==> config.mk <==
export PLATFORM = ihp-sg13g2
export DESIGN_NAME = tile_skew_feeder
export DESIGN_NICKNAME = d
export VERILOG_FILES = /design/src/rtl/tile_skew_feeder.sv
export SDC_FILE = /design/constraint.sdc
export NUM_CORES = 1
export LEC_CHECK = 0
export ABC_CLOCK_PERIOD_IN_PS = 1000
export BUFFER_PORTS_ARGS = -buffer_cell sg13g2_buf_4
export CORE_MARGIN = 20
export CORE_UTILIZATION = 50
export DETAILED_ROUTE_END_ITERATION = 8
export PLACE_DENSITY_LB_ADDON = 0.05
export SYNTH_ARGS = -nofsm -noshare
export SYNTH_HDL_FRONTEND = slang
export SYNTH_SLANG_ARGS = --single-unit
==> constraint.sdc <==
create_clock -name clk -period 1 [get_ports clk]
set_input_delay 0.05 -clock clk [delete_from_list [all_inputs] [get_ports clk]]
set_output_delay 0.05 -clock clk [all_outputs]
set_load 0.02 [all_outputs]
==> src/rtl/tile_skew_feeder.sv <==
// Pops packed activation tiles from the upstream FIFO and feeds them to the systolic
// array west edge with a triangular skew (lane i delayed i cycles). Optional: TILE_FEEDER_STATS_EN.
module tile_skew_feeder #(
  parameter int WIDTH           = 16,
  parameter int LANES           = 16,
  parameter int MAX_INPUT_TILES = 4
) (
  input  logic                   clk,
  input  logic                   reset,
  input  logic                   start,
  input  logic [3:0]             num_input_tiles,
  input  logic                   fifo_empty,
  input  logic [WIDTH*LANES-1:0] fifo_tile,
  output logic                   fifo_read,
  output logic [WIDTH*LANES-1:0] act_out,
  output logic [LANES-1:0]       act_valid,
`ifdef TILE_FEEDER_STATS_EN
  output logic [15:0]            stall_count,
`endif
  output logic                   busy,
  output logic                   done,
  output logic                   err
);

  typedef enum logic [1:0] {IDLE, STREAM, DRAIN, DONE} state_t;

  localparam int              DRN_W    = $clog2(LANES + 1);
  localparam logic [3:0]      MAX_T    = 4'(MAX_INPUT_TILES);
  localparam logic [DRN_W-1:0] DRN_INIT = DRN_W'(LANES - 1);

  state_t           state, state_n;
  logic [3:0]       rem, rem_n;
  logic [DRN_W-1:0] drn, drn_n;
  logic             err_n;
  logic             legal;

  assign legal = (num_input_tiles != 4'd0) && (num_input_tiles <= MAX_T);
  assign busy  = (state == STREAM) || (state == DRAIN);
  assign done  = (state == DONE);

  always_comb begin
    state_n   = state;
    rem_n     = rem;
    drn_n     = drn;
    err_n     = 1'b0;
    fifo_read = 1'b0;
    case (state)
      IDLE: begin
        if (start) begin
          if (legal) begin
            rem_n   = num_input_tiles;
            state_n = STREAM;
          end else begin
            err_n = 1'b1;
          end
        end
      end
      STREAM: begin
        fifo_read = !fifo_empty && (rem != 4'd0);
        if (fifo_read) begin
          rem_n = rem - 4'd1;
          if (rem == 4'd1) begin
            state_n = DRAIN;
            drn_n   = DRN_INIT;
          end
        end
      end
      DRAIN: begin
        if (drn == '0) state_n = DONE;
        else           drn_n   = drn - DRN_W'(1);
      end
      DONE:    state_n = IDLE;
      default: state_n = IDLE;
    endcase
  end

  always_ff @(posedge clk or negedge reset) begin
    if (!reset) begin
      state <= IDLE;
      rem   <= '0;
      drn   <= '0;
      err   <= 1'b0;
    end else begin
      state <= state_n;
      rem   <= rem_n;
      drn   <= drn_n;
      err   <= err_n;
    end
  end

`ifdef TILE_FEEDER_STATS_EN
  always_ff @(posedge clk or negedge reset) begin
    if (!reset) begin
      stall_count <= '0;
    end else if ((state == IDLE) && start && legal) begin
      stall_count <= '0;
    end else if ((state == STREAM) && fifo_empty && (rem != 4'd0) && (stall_count != 16'hFFFF)) begin
      stall_count <= stall_count + 16'd1;
    end
  end
`endif

  // Skew pipe: lane i is an (i+1)-deep shift register; bubbles shift zeros so no stale data escapes.
  for (genvar i = 0; i < LANES; i++) begin : g_lane
    logic [WIDTH-1:0] skew_p [0:i];
    logic [i:0]       vld_p;

    always_ff @(posedge clk or negedge reset) begin
      if (!reset) begin
        for (int k = 0; k <= i; k++) skew_p[k] <= '0;
        vld_p <= '0;
      end else begin
        skew_p[0] <= fifo_read ? fifo_tile[WIDTH*(LANES-i)-1 -: WIDTH] : '0;
        vld_p[0]  <= fifo_read;
        for (int k = 1; k <= i; k++) begin
          skew_p[k] <= skew_p[k-1];
          vld_p[k]  <= vld_p[k-1];
        end
      end
    end

    assign act_out[WIDTH*(LANES-i)-1 -: WIDTH] = skew_p[i];
    assign act_valid[i]                        = vld_p[i];
  end

endmodule

==> metrics.md, run 1 <==
| Metric | Value |
|---|---|
| Core utilization of the finished layout | 0.658 |
| Routed vias/inst | 5.55 |
| Design Power | 240,000 uW |
| Die area | 0.267 mm^2 |
| Mapped cell area | 0.114 mm^2 |
| CTS sink count | 2,204 |
| Final Worst Setup Slack | -0.233 ns |
| H-tree depth | 6 |
| Sort of element at the end of the critical path | output port |
| Half-perimeter wire length after detailed placement | 92,400 um |
| Layout cell share with drive strength beyond 1 | 0.294 |
| Top FF cell, synth | dfrbpq_1 |
| Tap cell count | 0 |
| Via Count | 23,742 |
| Path class of the lowest-slack min-delay path | input pin to async pin |
| Number of antenna repair diodes | 0 |
| Static leakage | 6.40 uW |
| Fin nets | 4,495 |
| Initial antenna violation count | 0 |
| Post-DRT Antenna Nets | 0 |
| Register-to-Register Path Depth | 9 |
| Growth of design area from synthesis to finish | 30.5% |
| Count of input and output buffers | 539 |
| Count of fill cells added during filler insertion | 8,564 |
| Final Setup Violations | 252 |
| Reg clk slew, reported paths | 0.02 ns |
| Top achievable clock speed | 811 MHz |
| Via count of the first global-routing pass | 27,413 |
| Overall overflow remaining after global route | 0 |
| WL per Instance | 31.7 um |
| Required time at the endpoint of the critical path | 0.95 ns |
| Commonest cells after routing, fill and taps aside | dfrbpq_1 (2,203), buf_4 (576), buf_16 (417) |
| DRC violation count after routing | 0 |
| First-pass iteration count of the detailed router | 4 |
| Gate Count Post-Synth | 2,812 |
| Failing checks | max-fanout violations, negative setup slack |
| Width of the die | 516 um |
| Reg2reg start | state[1] |
| Maximum resistive drop on vdd | 40.1 mV |
| Clock latency on the worst-skew pair | 0.43 ns |
| Master cell of the clock root buffer | buf_16 |
| Headroom to the max-slew limit | 0.858 |
| Clock tree from TritonCTS | built |
| Run status | finished, violations left |
| Count of distinct cell types in the synthesized netlist | 28 |
| Pins over their fanout limit | 1 |
| Type of the setup path with the least slack | flop to output port |
| Avg Inst Size Synth | 40.4 um^2 |
| Maximum number of pins on one net before global-route repair | 17 |
| Final Skew | 0.0109 ns |
| Tightest Pin Transition | 0.355 ns |
| Max clock buf depth | 4 |
| Core Area | 0.225 mm^2 |
| Yosys warns | 1 |
| DRT iter0 DRCs | 901 |
| Post-synthesis net count | 3,076 |
| Number of synthesized register bits | 2,204 |
| Endpoint of the lowest-slack register-to-register path | g_lane[6].skew_p[107] |
| Portion of the clock cycle consumed by the worst path in the final layout | 1.23 |
| Weighted congestion at the end of routability-driven global placement | 0.539 |
| Type of element launching the critical path | flop |
| GRT Overall Usage | 0.0654 |
| Floorplan die height | 516 um |
| Number of buffers created by CTS | 357 |
| Wire length of the first global-routing pass | 208,000 um |
| Pwr Density | 1620 mW/mm^2 |
| Number of rows created at floorplan | 125 |
| Initial cell density of the core | 0.504 |
| RSZ-0062 raised after global routing | yes |
| Ports placed on the boundary | 540 |
| Max-slew violation total from the final report | 0 |
| Time the final worst path needs with I/O delays and setup | 1.23 ns |
| Most common cell after layout, fill and taps aside | dfrbpq_1 |
| Largest fanout on the critical path | 2 |
| Wirelength, routed | 135,000 um |
| Max-cap violation count | 0 |
| Post-Place Setup Slack | -0.485 ns |
| Setup slack, reg-to-reg | -0.21 ns |
| Design Area, Final | 0.148 mm^2 |
| Data arrival time of the worst path | 1.18 ns |
| Post-synthesis sequential area ratio | 0.951 |
| Hold Fails Final Rpt | 0 |
| Cell area after placement | 0.125 mm^2 |
[how the worst max path moves through the flow]
stage | start | endpoint | slack (ns)
final | rem[3] | fifo_read | -0.23
after CTS | state[1] | fifo_read | -0.38
after detailed placement | reset | g_lane[10].skew_p[127] | -0.48
after floorplan | rem[0] | rem[0] | 0.09
after global routing | rem[3] | fifo_read | -0.42
after global placement | state[1] | g_lane[15].skew_p[254] | -0.14
[cell usage after synthesis, types with 2 or more instances]
cell type / n / area (um^2)
inv_1: 5 / 27.2
nor2_1: 17 / 123
nand2_1: 3 / 21.8
a221oi_1: 4 / 58.1
nor2b_1: 4 / 36.3
and2_1: 259 / 2350
buf_2: 5 / 45.4
a21oi_1: 2 / 18.1
nor4_1: 3 / 32.7
nand3_1: 3 / 27.2
o21ai_1: 6 / 54.4
nor3_1: 7 / 63.5
buf_1: 242 / 1760
buf_8: 24 / 566
or2_1: 2 / 18.1
a21o_1: 3 / 38.1
buf_16: 2 / 90.7
a22oi_1: 5 / 54.2
nand2b_1: 4 / 36.3
dfrbpq_1: 2204 / 108000
[registers in the layout, summed over array words and instances (netlist names)]
signal         flops
g_lane.skew_p   1936
act_out          240
g_lane.vld_p      16
rem                4
err                1
state              2
drn                5
[timing repair]
| action | in CTS | in global routing |
|---|---|---|
| endpoints found under the hold margin | 273 | 0 |
| pin swaps | 2 | 3 |
| setup buffers | 7 | 5 |
| endpoints found under the setup margin | 251 | 311 |
| hold buffers | 263 | 0 |
| gates resized for setup | 27 | 16 |
[critical path: stages, from the launching register on]
cell and delay, ns:
dfrbpq_2 0.18, nor4_2 0.17, nor3_2 0.10, buf_8 0.09, buf_16 0.07, buf_16 0.07, buf_16 0.07
[cells by family after synthesis]
group / after synthesis / synth area share
simple gates: 310 / 0.0249
buf+inv: 278 / 0.0219
compound gates: 20 / 0.00196
flops: 2204 / 0.951
[where the power goes]
part	switching, uW	internal [uW]
Sequential	2390	143000
Combinational	5050	6010
Clock	25300	58200
[area by class of cell]
cell class / count / area, um^2 / share of cell area
timing repair buffer: 1333 / 18800 / 0.127
clock inverter: 1 / 10.9 / 0.0000735
sequential: 2204 / 108000 / 0.729
multi-input combinational: 330 / 3050 / 0.0206
inverter: 5 / 27.2 / 0.000184
clock buffer: 401 / 18200 / 0.123
[layer usage]
layer | track usage | vias up | routed length (um)
Metal5 | 0 | - | 0
Metal2 | 0.165 | 10099 | 76700
Metal4 | 0.000140 | 0 | 798
Metal3 | 0.102 | 107 | 57800
Metal1 | - | 13536 | -
[through the flow]
step | setup TNS [ns] | hold WS, ns | instances
after floorplan | 0 | 0.137 | 2812
after global placement | -18.01 | 0.184 | 3589
after detailed placement | -166.50 | 0.184 | 3597
after CTS | -45.02 | 0.0117 | 4269
after global routing | -64.31 | 0.0193 | 4274
final | -29.51 | 0.0792 | 4274
(Power assumes the default switching activity.)
==> run 2, diff against run 1 <==
--- a/config.mk
+++ b/config.mk
@@ -5,7 +5,7 @@
 export SDC_FILE = /design/constraint.sdc
 export NUM_CORES = 1
 export LEC_CHECK = 0
-export ABC_CLOCK_PERIOD_IN_PS = 1000
+export ABC_CLOCK_PERIOD_IN_PS = 1300
 export BUFFER_PORTS_ARGS = -buffer_cell sg13g2_buf_4
 export CORE_MARGIN = 20
 export CORE_UTILIZATION = 50
==> constraint.sdc (replaced) <==
create_clock -name clk -period 1.3 [get_ports clk]
set_input_delay 0.065 -clock clk [delete_from_list [all_inputs] [get_ports clk]]
set_output_delay 0.065 -clock clk [all_outputs]
set_load 0.02 [all_outputs]
==> run 2 against run 1 <==
- the flow finishes with violations (max-fanout violations)
- non-clock buffer count down 5
- cell area is 1.2% lower
- via count is 0.11% higher
- power shrank 23%
- critical path depth stayed put
- setup slack improved by 0.27 ns
- combinational power fell by 31%
- sequential power is 23% lower
- die area did not move
- critical path type unchanged
- largest power group unchanged
==> metrics.md, run 2 (synthesized netlist as in run 1, its figures left out) <==
| Metric | Value |
|---|---|
| Clock latency on the worst-skew pair | 0.43 ns |
| Post-DRT Antenna Nets | 0 |
| Worst path slowest cell | dfrbpq_2 |
| Initial cell density of the core | 0.504 |
| Path class of the lowest-slack min-delay path | input pin to flop |
| Layout cell share with drive strength beyond 1 | 0.261 |
| Sort of element at the end of the critical path | output port |
| Final Skew | 0.0103 ns |
| Reg clk slew, reported paths | 0.02 ns |
| DRC violation count after routing | 0 |
| Global routing Metal4 resource utilization | 0.000248 |
| Failing checks | max-fanout violations |
| Headroom to the max-slew limit | 0.904 |
| Max clock buf depth | 4 |
| First-pass iteration count of the detailed router | 4 |
| Maximum number of pins on one net before global-route repair | 17 |
| Pwr Density | 1260 mW/mm^2 |
| Weighted congestion at the end of routability-driven global placement | 0.538 |
| Worst hold margin | 0.0689 ns |
| Global Route Metal2 Usage | 0.163 |
| Data arrival time of the worst path | 1.20 ns |
| Required time at the endpoint of the critical path | 1.24 ns |
| Wire length of the first global-routing pass | 204,000 um |
| Count of input and output buffers | 539 |
| Area occupied by registers | 0.108 mm^2 |
| Tightest Pin Transition | 0.240 ns |
| Fin nets | 4,490 |
| Most Used Layer, Global Route | Metal2 |
| Metal2 WL | 76,400 um |
| Commonest cells after routing, fill and taps aside | dfrbpq_1 (2,200), buf_4 (563), buf_16 (406) |
| DRT iter0 DRCs | 725 |
| Static leakage | 6.44 uW |
| Run status | finished, violations left |
| Time the final worst path needs with I/O delays and setup | 1.26 ns |
| Biggest cell delay along the critical path | 0.18 ns |
| Metal3 routed WL | 56,600 um |
| Cell repeated most along the worst path | buf_16 |
| Wirelength, routed | 134,000 um |
| Master cell of the clock root buffer | buf_16 |
| Cell area after placement | 0.124 mm^2 |
| CTS sink count | 2,204 |
| RSZ-0062 raised after global routing | yes |
| Half-perimeter wire length after detailed placement | 91,600 um |
| Die area | 0.267 mm^2 |
| Width of the die | 516 um |
| Core Area | 0.225 mm^2 |
| Type of the setup path with the least slack | flop to output port |
| Design Area, Final | 0.146 mm^2 |
| GRT Overall Usage | 0.0643 |
| Number of buffers created by CTS | 357 |
| Routed vias/inst | 5.57 |
| Overall overflow remaining after global route | 0 |
| Register-to-Register Path Depth | 8 |
| Area of combinational cells with multiple inputs | 0.00305 mm^2 |
| Clock tree from TritonCTS | built |
| Setup Total Neg Slack | 0 ns |
| Floorplan die height | 516 um |
| Detail Route Metal4 WL | 789 um |
| Top achievable clock speed | 792 MHz |
| Hold Fails Final Rpt | 0 |
| Count of fill cells added during filler insertion | 8,747 |
| Final Setup Violations | 0 |
| Initial antenna violation count | 0 |
| Number of antenna repair diodes | 0 |
| Global-route Metal3 utilization | 0.0997 |
| Portion of the clock cycle consumed by the worst path in the final layout | 0.971 |
| Number of rows created at floorplan | 125 |
| Via count of the first global-routing pass | 27,104 |
| Via Count | 23,769 |
| H-tree depth | 6 |
| Pins over their fanout limit | 1 |
| Max-cap violation count | 0 |
| List of cells traversed by the critical path | nor4_2, nor3_2, buf_8, buf_16, buf_16, buf_16 |
| Flip-flop count of the largest register, all copies and words added | 1,936 |
| Max-slew violation total from the final report | 0 |
| Hold Path Cell Cnt | 5 |
| Growth of design area from synthesis to finish | 28.9% |
| Biggest register | g_lane.skew_p |
| Maximum resistive drop on vdd | 19.1 mV |
| Type of element launching the critical path | flop |
| WL per Instance | 31.3 um |
| Tap cell count | 0 |
| Most common cell after layout, fill and taps aside | dfrbpq_1 |
| Ports placed on the boundary | 540 |
| Largest fanout on the critical path | 2 |
## run 2: metrics by stage
step | utilization | std cells | power (uW) | worst slack (ns)
floorplan | - | 2812 | 115000 | 0.387
global placement | 0.549 | 3589 | 120000 | 0.146
detailed placement | 0.549 | 3596 | 120000 | 0.0394
CTS | 0.650 | 4268 | 185000 | -0.102
global route | 0.650 | 4269 | 189000 | -0.133
finish | 0.650 | 4269 | 184000 | 0.0381
## run 2: report_power, final
part	switching [uW]	internal (uW)
Clock	19500	44800
Combinational	3740	3870
Sequential	1850	110000
Total	25100	159000
## run 2: critical path: cells and delay by family (launching register included)
family | cells | cell delay (ns)
flip-flops | 1 | 0.18
AND/OR/NAND/NOR | 2 | 0.28
buffers and inverters | 4 | 0.30
## run 2: path summary, 6_finish.rpt
check,end,from,slack (ns)
max in group asynchronous,g_lane[11].skew_p[104],reset,0.57
min in group asynchronous,g_lane[12].skew_p[95],reset,0.13
worst min-delay path,g_lane[10].skew_p[161],fifo_empty,0.07
worst max register to register,rem[0],state[1],0.08
worst max-delay path,fifo_read,rem[0],0.04
worst min register to register,g_lane[12].skew_p[87],g_lane[12].skew_p[103],0.18
## run 2: per-layer routing
metal | share of wire | vias to the layer above
Metal1 | - | 13520
Metal2 | 0.57 | 10128
Metal3 | 0.42 | 119
Metal4 | 0.0059 | 2
Metal5 | 0.000045 | -
## run 2: area by class of cell
cell class                 count  share of cell area
sequential                  2204               0.738
clock buffer                 401               0.124
timing repair buffer        1328               0.116
multi-input combinational    330              0.0209
inverter                       5            0.000186
clock inverter                 1           0.0000744
## run 2: what timing repair did
item                                    CTS  global route
endpoints found under the setup margin    3            63
setup buffers                             7             1
pin swaps                                 2             2
gates resized for setup                  13            17
hold buffers                            263             0
endpoints found under the hold margin   265             0
==> run 3, diff against run 2 <==
--- a/config.mk
+++ b/config.mk
@@ -10,7 +10,7 @@
 export CORE_MARGIN = 20
 export CORE_UTILIZATION = 50
 export DETAILED_ROUTE_END_ITERATION = 8
-export PLACE_DENSITY_LB_ADDON = 0.05
+export PLACE_DENSITY = 0.82
 export SYNTH_ARGS = -nofsm -noshare
 export SYNTH_HDL_FRONTEND = slang
 export SYNTH_SLANG_ARGS = --single-unit
==> run 3 against run 2 <==
- the run ends with max-fanout violations, negative setup slack unresolved
- via count grew 14%
- largest cell class unchanged
- register-to-register slack lost 0.18 ns
- clock power up 3%
- sequential share of layout area is 0.079 points lower
- clock skew rose by 0.0057 ns
- highest routed layer unchanged
- global-route usage is 2.6 points higher
- sequential power hardly changed
==> metrics.md, run 3 (synthesized netlist as in run 1, its figures left out) <==
| Metric | Value |
|---|---|
| Number of buffers created by CTS | 357 |
| Type of the setup path with the least slack | flop to flop |
| DRT iter0 DRCs | 1,707 |
| Via count of the first global-routing pass | 28,687 |
| Final Worst Setup Slack | -0.0963 ns |
| Commonest cells after routing, fill and taps aside | dfrbpq_1 (2,203), buf_4 (565), buf_16 (416) |
| Overall overflow remaining after global route | 0 |
| Count of input and output buffers | 539 |
| Portion of the clock cycle consumed by the worst path in the final layout | 1.07 |
| Max-cap violation count | 0 |
| Fin nets | 4,479 |
| Via Count | 27,211 |
| Hold Fails Final Rpt | 0 |
| Share of total power in sequential cells | 0.602 |
| Max clock buf depth | 4 |
| Master cell of the clock root buffer | buf_16 |
| Metal3 routed WL | 60,200 um |
| Final Setup Violations | 28 |
| Ports placed on the boundary | 540 |
| Width of the die | 516 um |
| Number of rows created at floorplan | 125 |
| Data arrival time of the worst path | 1.70 ns |
| Pins over their fanout limit | 1 |
| Static leakage | 6.57 uW |
| Flip-flop count of the largest register, all copies and words added | 1,936 |
| Initial cell density of the core | 0.504 |
| Detail Route Metal4 WL | 5260 um |
| Post-DRT Antenna Nets | 0 |
| Growth of design area from synthesis to finish | 29.0% |
| Reg clk slew, reported paths | 0.03 ns |
| Maximum resistive drop on vdd | 18.8 mV |
| GRT Overall Usage | 0.0908 |
| Switching power | 28,400 uW |
| Required time at the endpoint of the critical path | 1.61 ns |
| Time the final worst path needs with I/O delays and setup | 1.40 ns |
| Setup Total Neg Slack | -1.31 ns |
| Most common cell after layout, fill and taps aside | dfrbpq_1 |
| Pwr Density | 1280 mW/mm^2 |
| CTS sink count | 2,204 |
| Clock tree from TritonCTS | built |
| Clock latency on the worst-skew pair | 0.45 ns |
| DRC violation count after routing | 0 |
| Floorplan die height | 516 um |
| WL per Instance | 44.6 um |
| Tap cell count | 0 |
| Wirelength, routed | 190,000 um |
| Headroom to the max-slew limit | 0.846 |
| Half-perimeter wire length after detailed placement | 105,000 um |
| Path class of the lowest-slack min-delay path | input pin to flop |
| Fraction of power spent switching nets | 0.151 |
| Cell internal power dissipation | 159,000 uW |
| Combinational share of power | 0.045 |
| Type of element launching the critical path | flop |
| Routed vias/inst | 6.39 |
| Metal2 WL | 124,000 um |
| Final Skew | 0.0159 ns |
| Core utilization of the finished layout | 0.651 |
| Number of antenna repair diodes | 0 |
| Weighted congestion at the end of routability-driven global placement | 0.524 |
| Run status | finished, violations left |
| Wire length of the first global-routing pass | 270,000 um |
| Biggest register | g_lane.skew_p |
| Max-slew violation total from the final report | 0 |
| Largest fanout on the critical path | 7 |
| Top achievable clock speed | 716 MHz |
| Sort of element at the end of the critical path | flop |
| RSZ-0062 raised after global routing | yes |
| Clock share of power | 0.353 |
| Maximum number of pins on one net before global-route repair | 17 |
| Die area | 0.267 mm^2 |
| Tightest Pin Transition | 0.387 ns |
| Failing checks | max-fanout violations, negative setup slack |
| Initial antenna violation count | 13 |
| Core Area | 0.225 mm^2 |
| Layout cell share with drive strength beyond 1 | 0.264 |
| H-tree depth | 6 |
| First-pass iteration count of the detailed router | 4 |
[run 3: stage by stage]
| step | instances | power, uW | cell area [um^2] | setup slack (ns) | hold slack [ns] |
|---|---|---|---|---|---|
| 2_1_floorplan | 2812 | 115000 | 114000 | 0.387 | 0.152 |
| 4_1_cts | 4253 | 187000 | 146000 | -0.198 | 0.0160 |
| 5_1_grt | 4259 | 192000 | 146000 | -0.205 | 0.0150 |
| 6_report | 4259 | 188000 | 146000 | -0.0963 | 0.157 |
| 3_3_place_gp | 3572 | 119000 | 123000 | -0.00121 | 0.184 |
| 3_5_place_dp | 3578 | 120000 | 123000 | -0.0492 | 0.184 |
[run 3: final cells by class]
type | count | area (um^2)
repair buffers | 1317 | 17200
fillers | 8025 | 78500
multi-input cells | 330 | 3060
flip-flops and latches | 2204 | 108000
clock inverters | 1 | 5.44
clock buffers | 402 | 18200
inverters | 5 | 27.2
[run 3: metal layers]
| metal | up-vias | share of wire | track usage |
|---|---|---|---|
| Metal5 | - | 0.0012 | 0.000114 |
| Metal2 | 13252 | 0.65 | 0.272 |
| Metal1 | 13465 | - | - |
| Metal3 | 468 | 0.32 | 0.103 |
| Metal4 | 26 | 0.028 | 0.00594 |
[run 3: power groups by stage]
stage	clock [uW]	sequential (uW)	combinational [uW]
after CTS	66000	113000	7940
after global routing	69000	114000	8980
after global placement	0	113000	6720
after floorplan	0	112000	3260
after detailed placement	0	113000	6960
final	66100	113000	8470
[run 3: timing repair]
item                                    4_1_cts  5_1_grt
gates resized for setup                      18       55
setup buffers                                 8        8
endpoints found under the setup margin       15      177
hold buffers                                264        0
pin swaps                                     1        3
endpoints found under the hold margin       272        0
[run 3: final timing paths]
check / cells after the start / slack [ns] / from / endpoint
worst max-delay path: 8 / -0.1 / state[1] / g_lane[15].skew_p[254]
worst min-delay path: 3 / 0.16 / fifo_tile[216] / g_lane[2].skew_p[40]
worst max register to register: 8 / -0.1 / state[1] / g_lane[15].skew_p[254]
worst min register to register: 0 / 0.18 / g_lane[15].skew_p[142] / g_lane[15].skew_p[126]
max in group asynchronous: 7 / 0.19 / reset / g_lane[10].skew_p[80]
min in group asynchronous: 3 / 0.41 / reset / g_lane[11].skew_p[16]
[run 3: worst max-delay path: stages, from the launching register on]
cell and delay, ns:
dfrbpq_1 0.17, nand2b_2 0.12, nor3_2 0.19, buf_8 0.13, buf_16 0.07, buf_1 0.16
buf_2 0.16, buf_1 0.14, and2_1 0.12
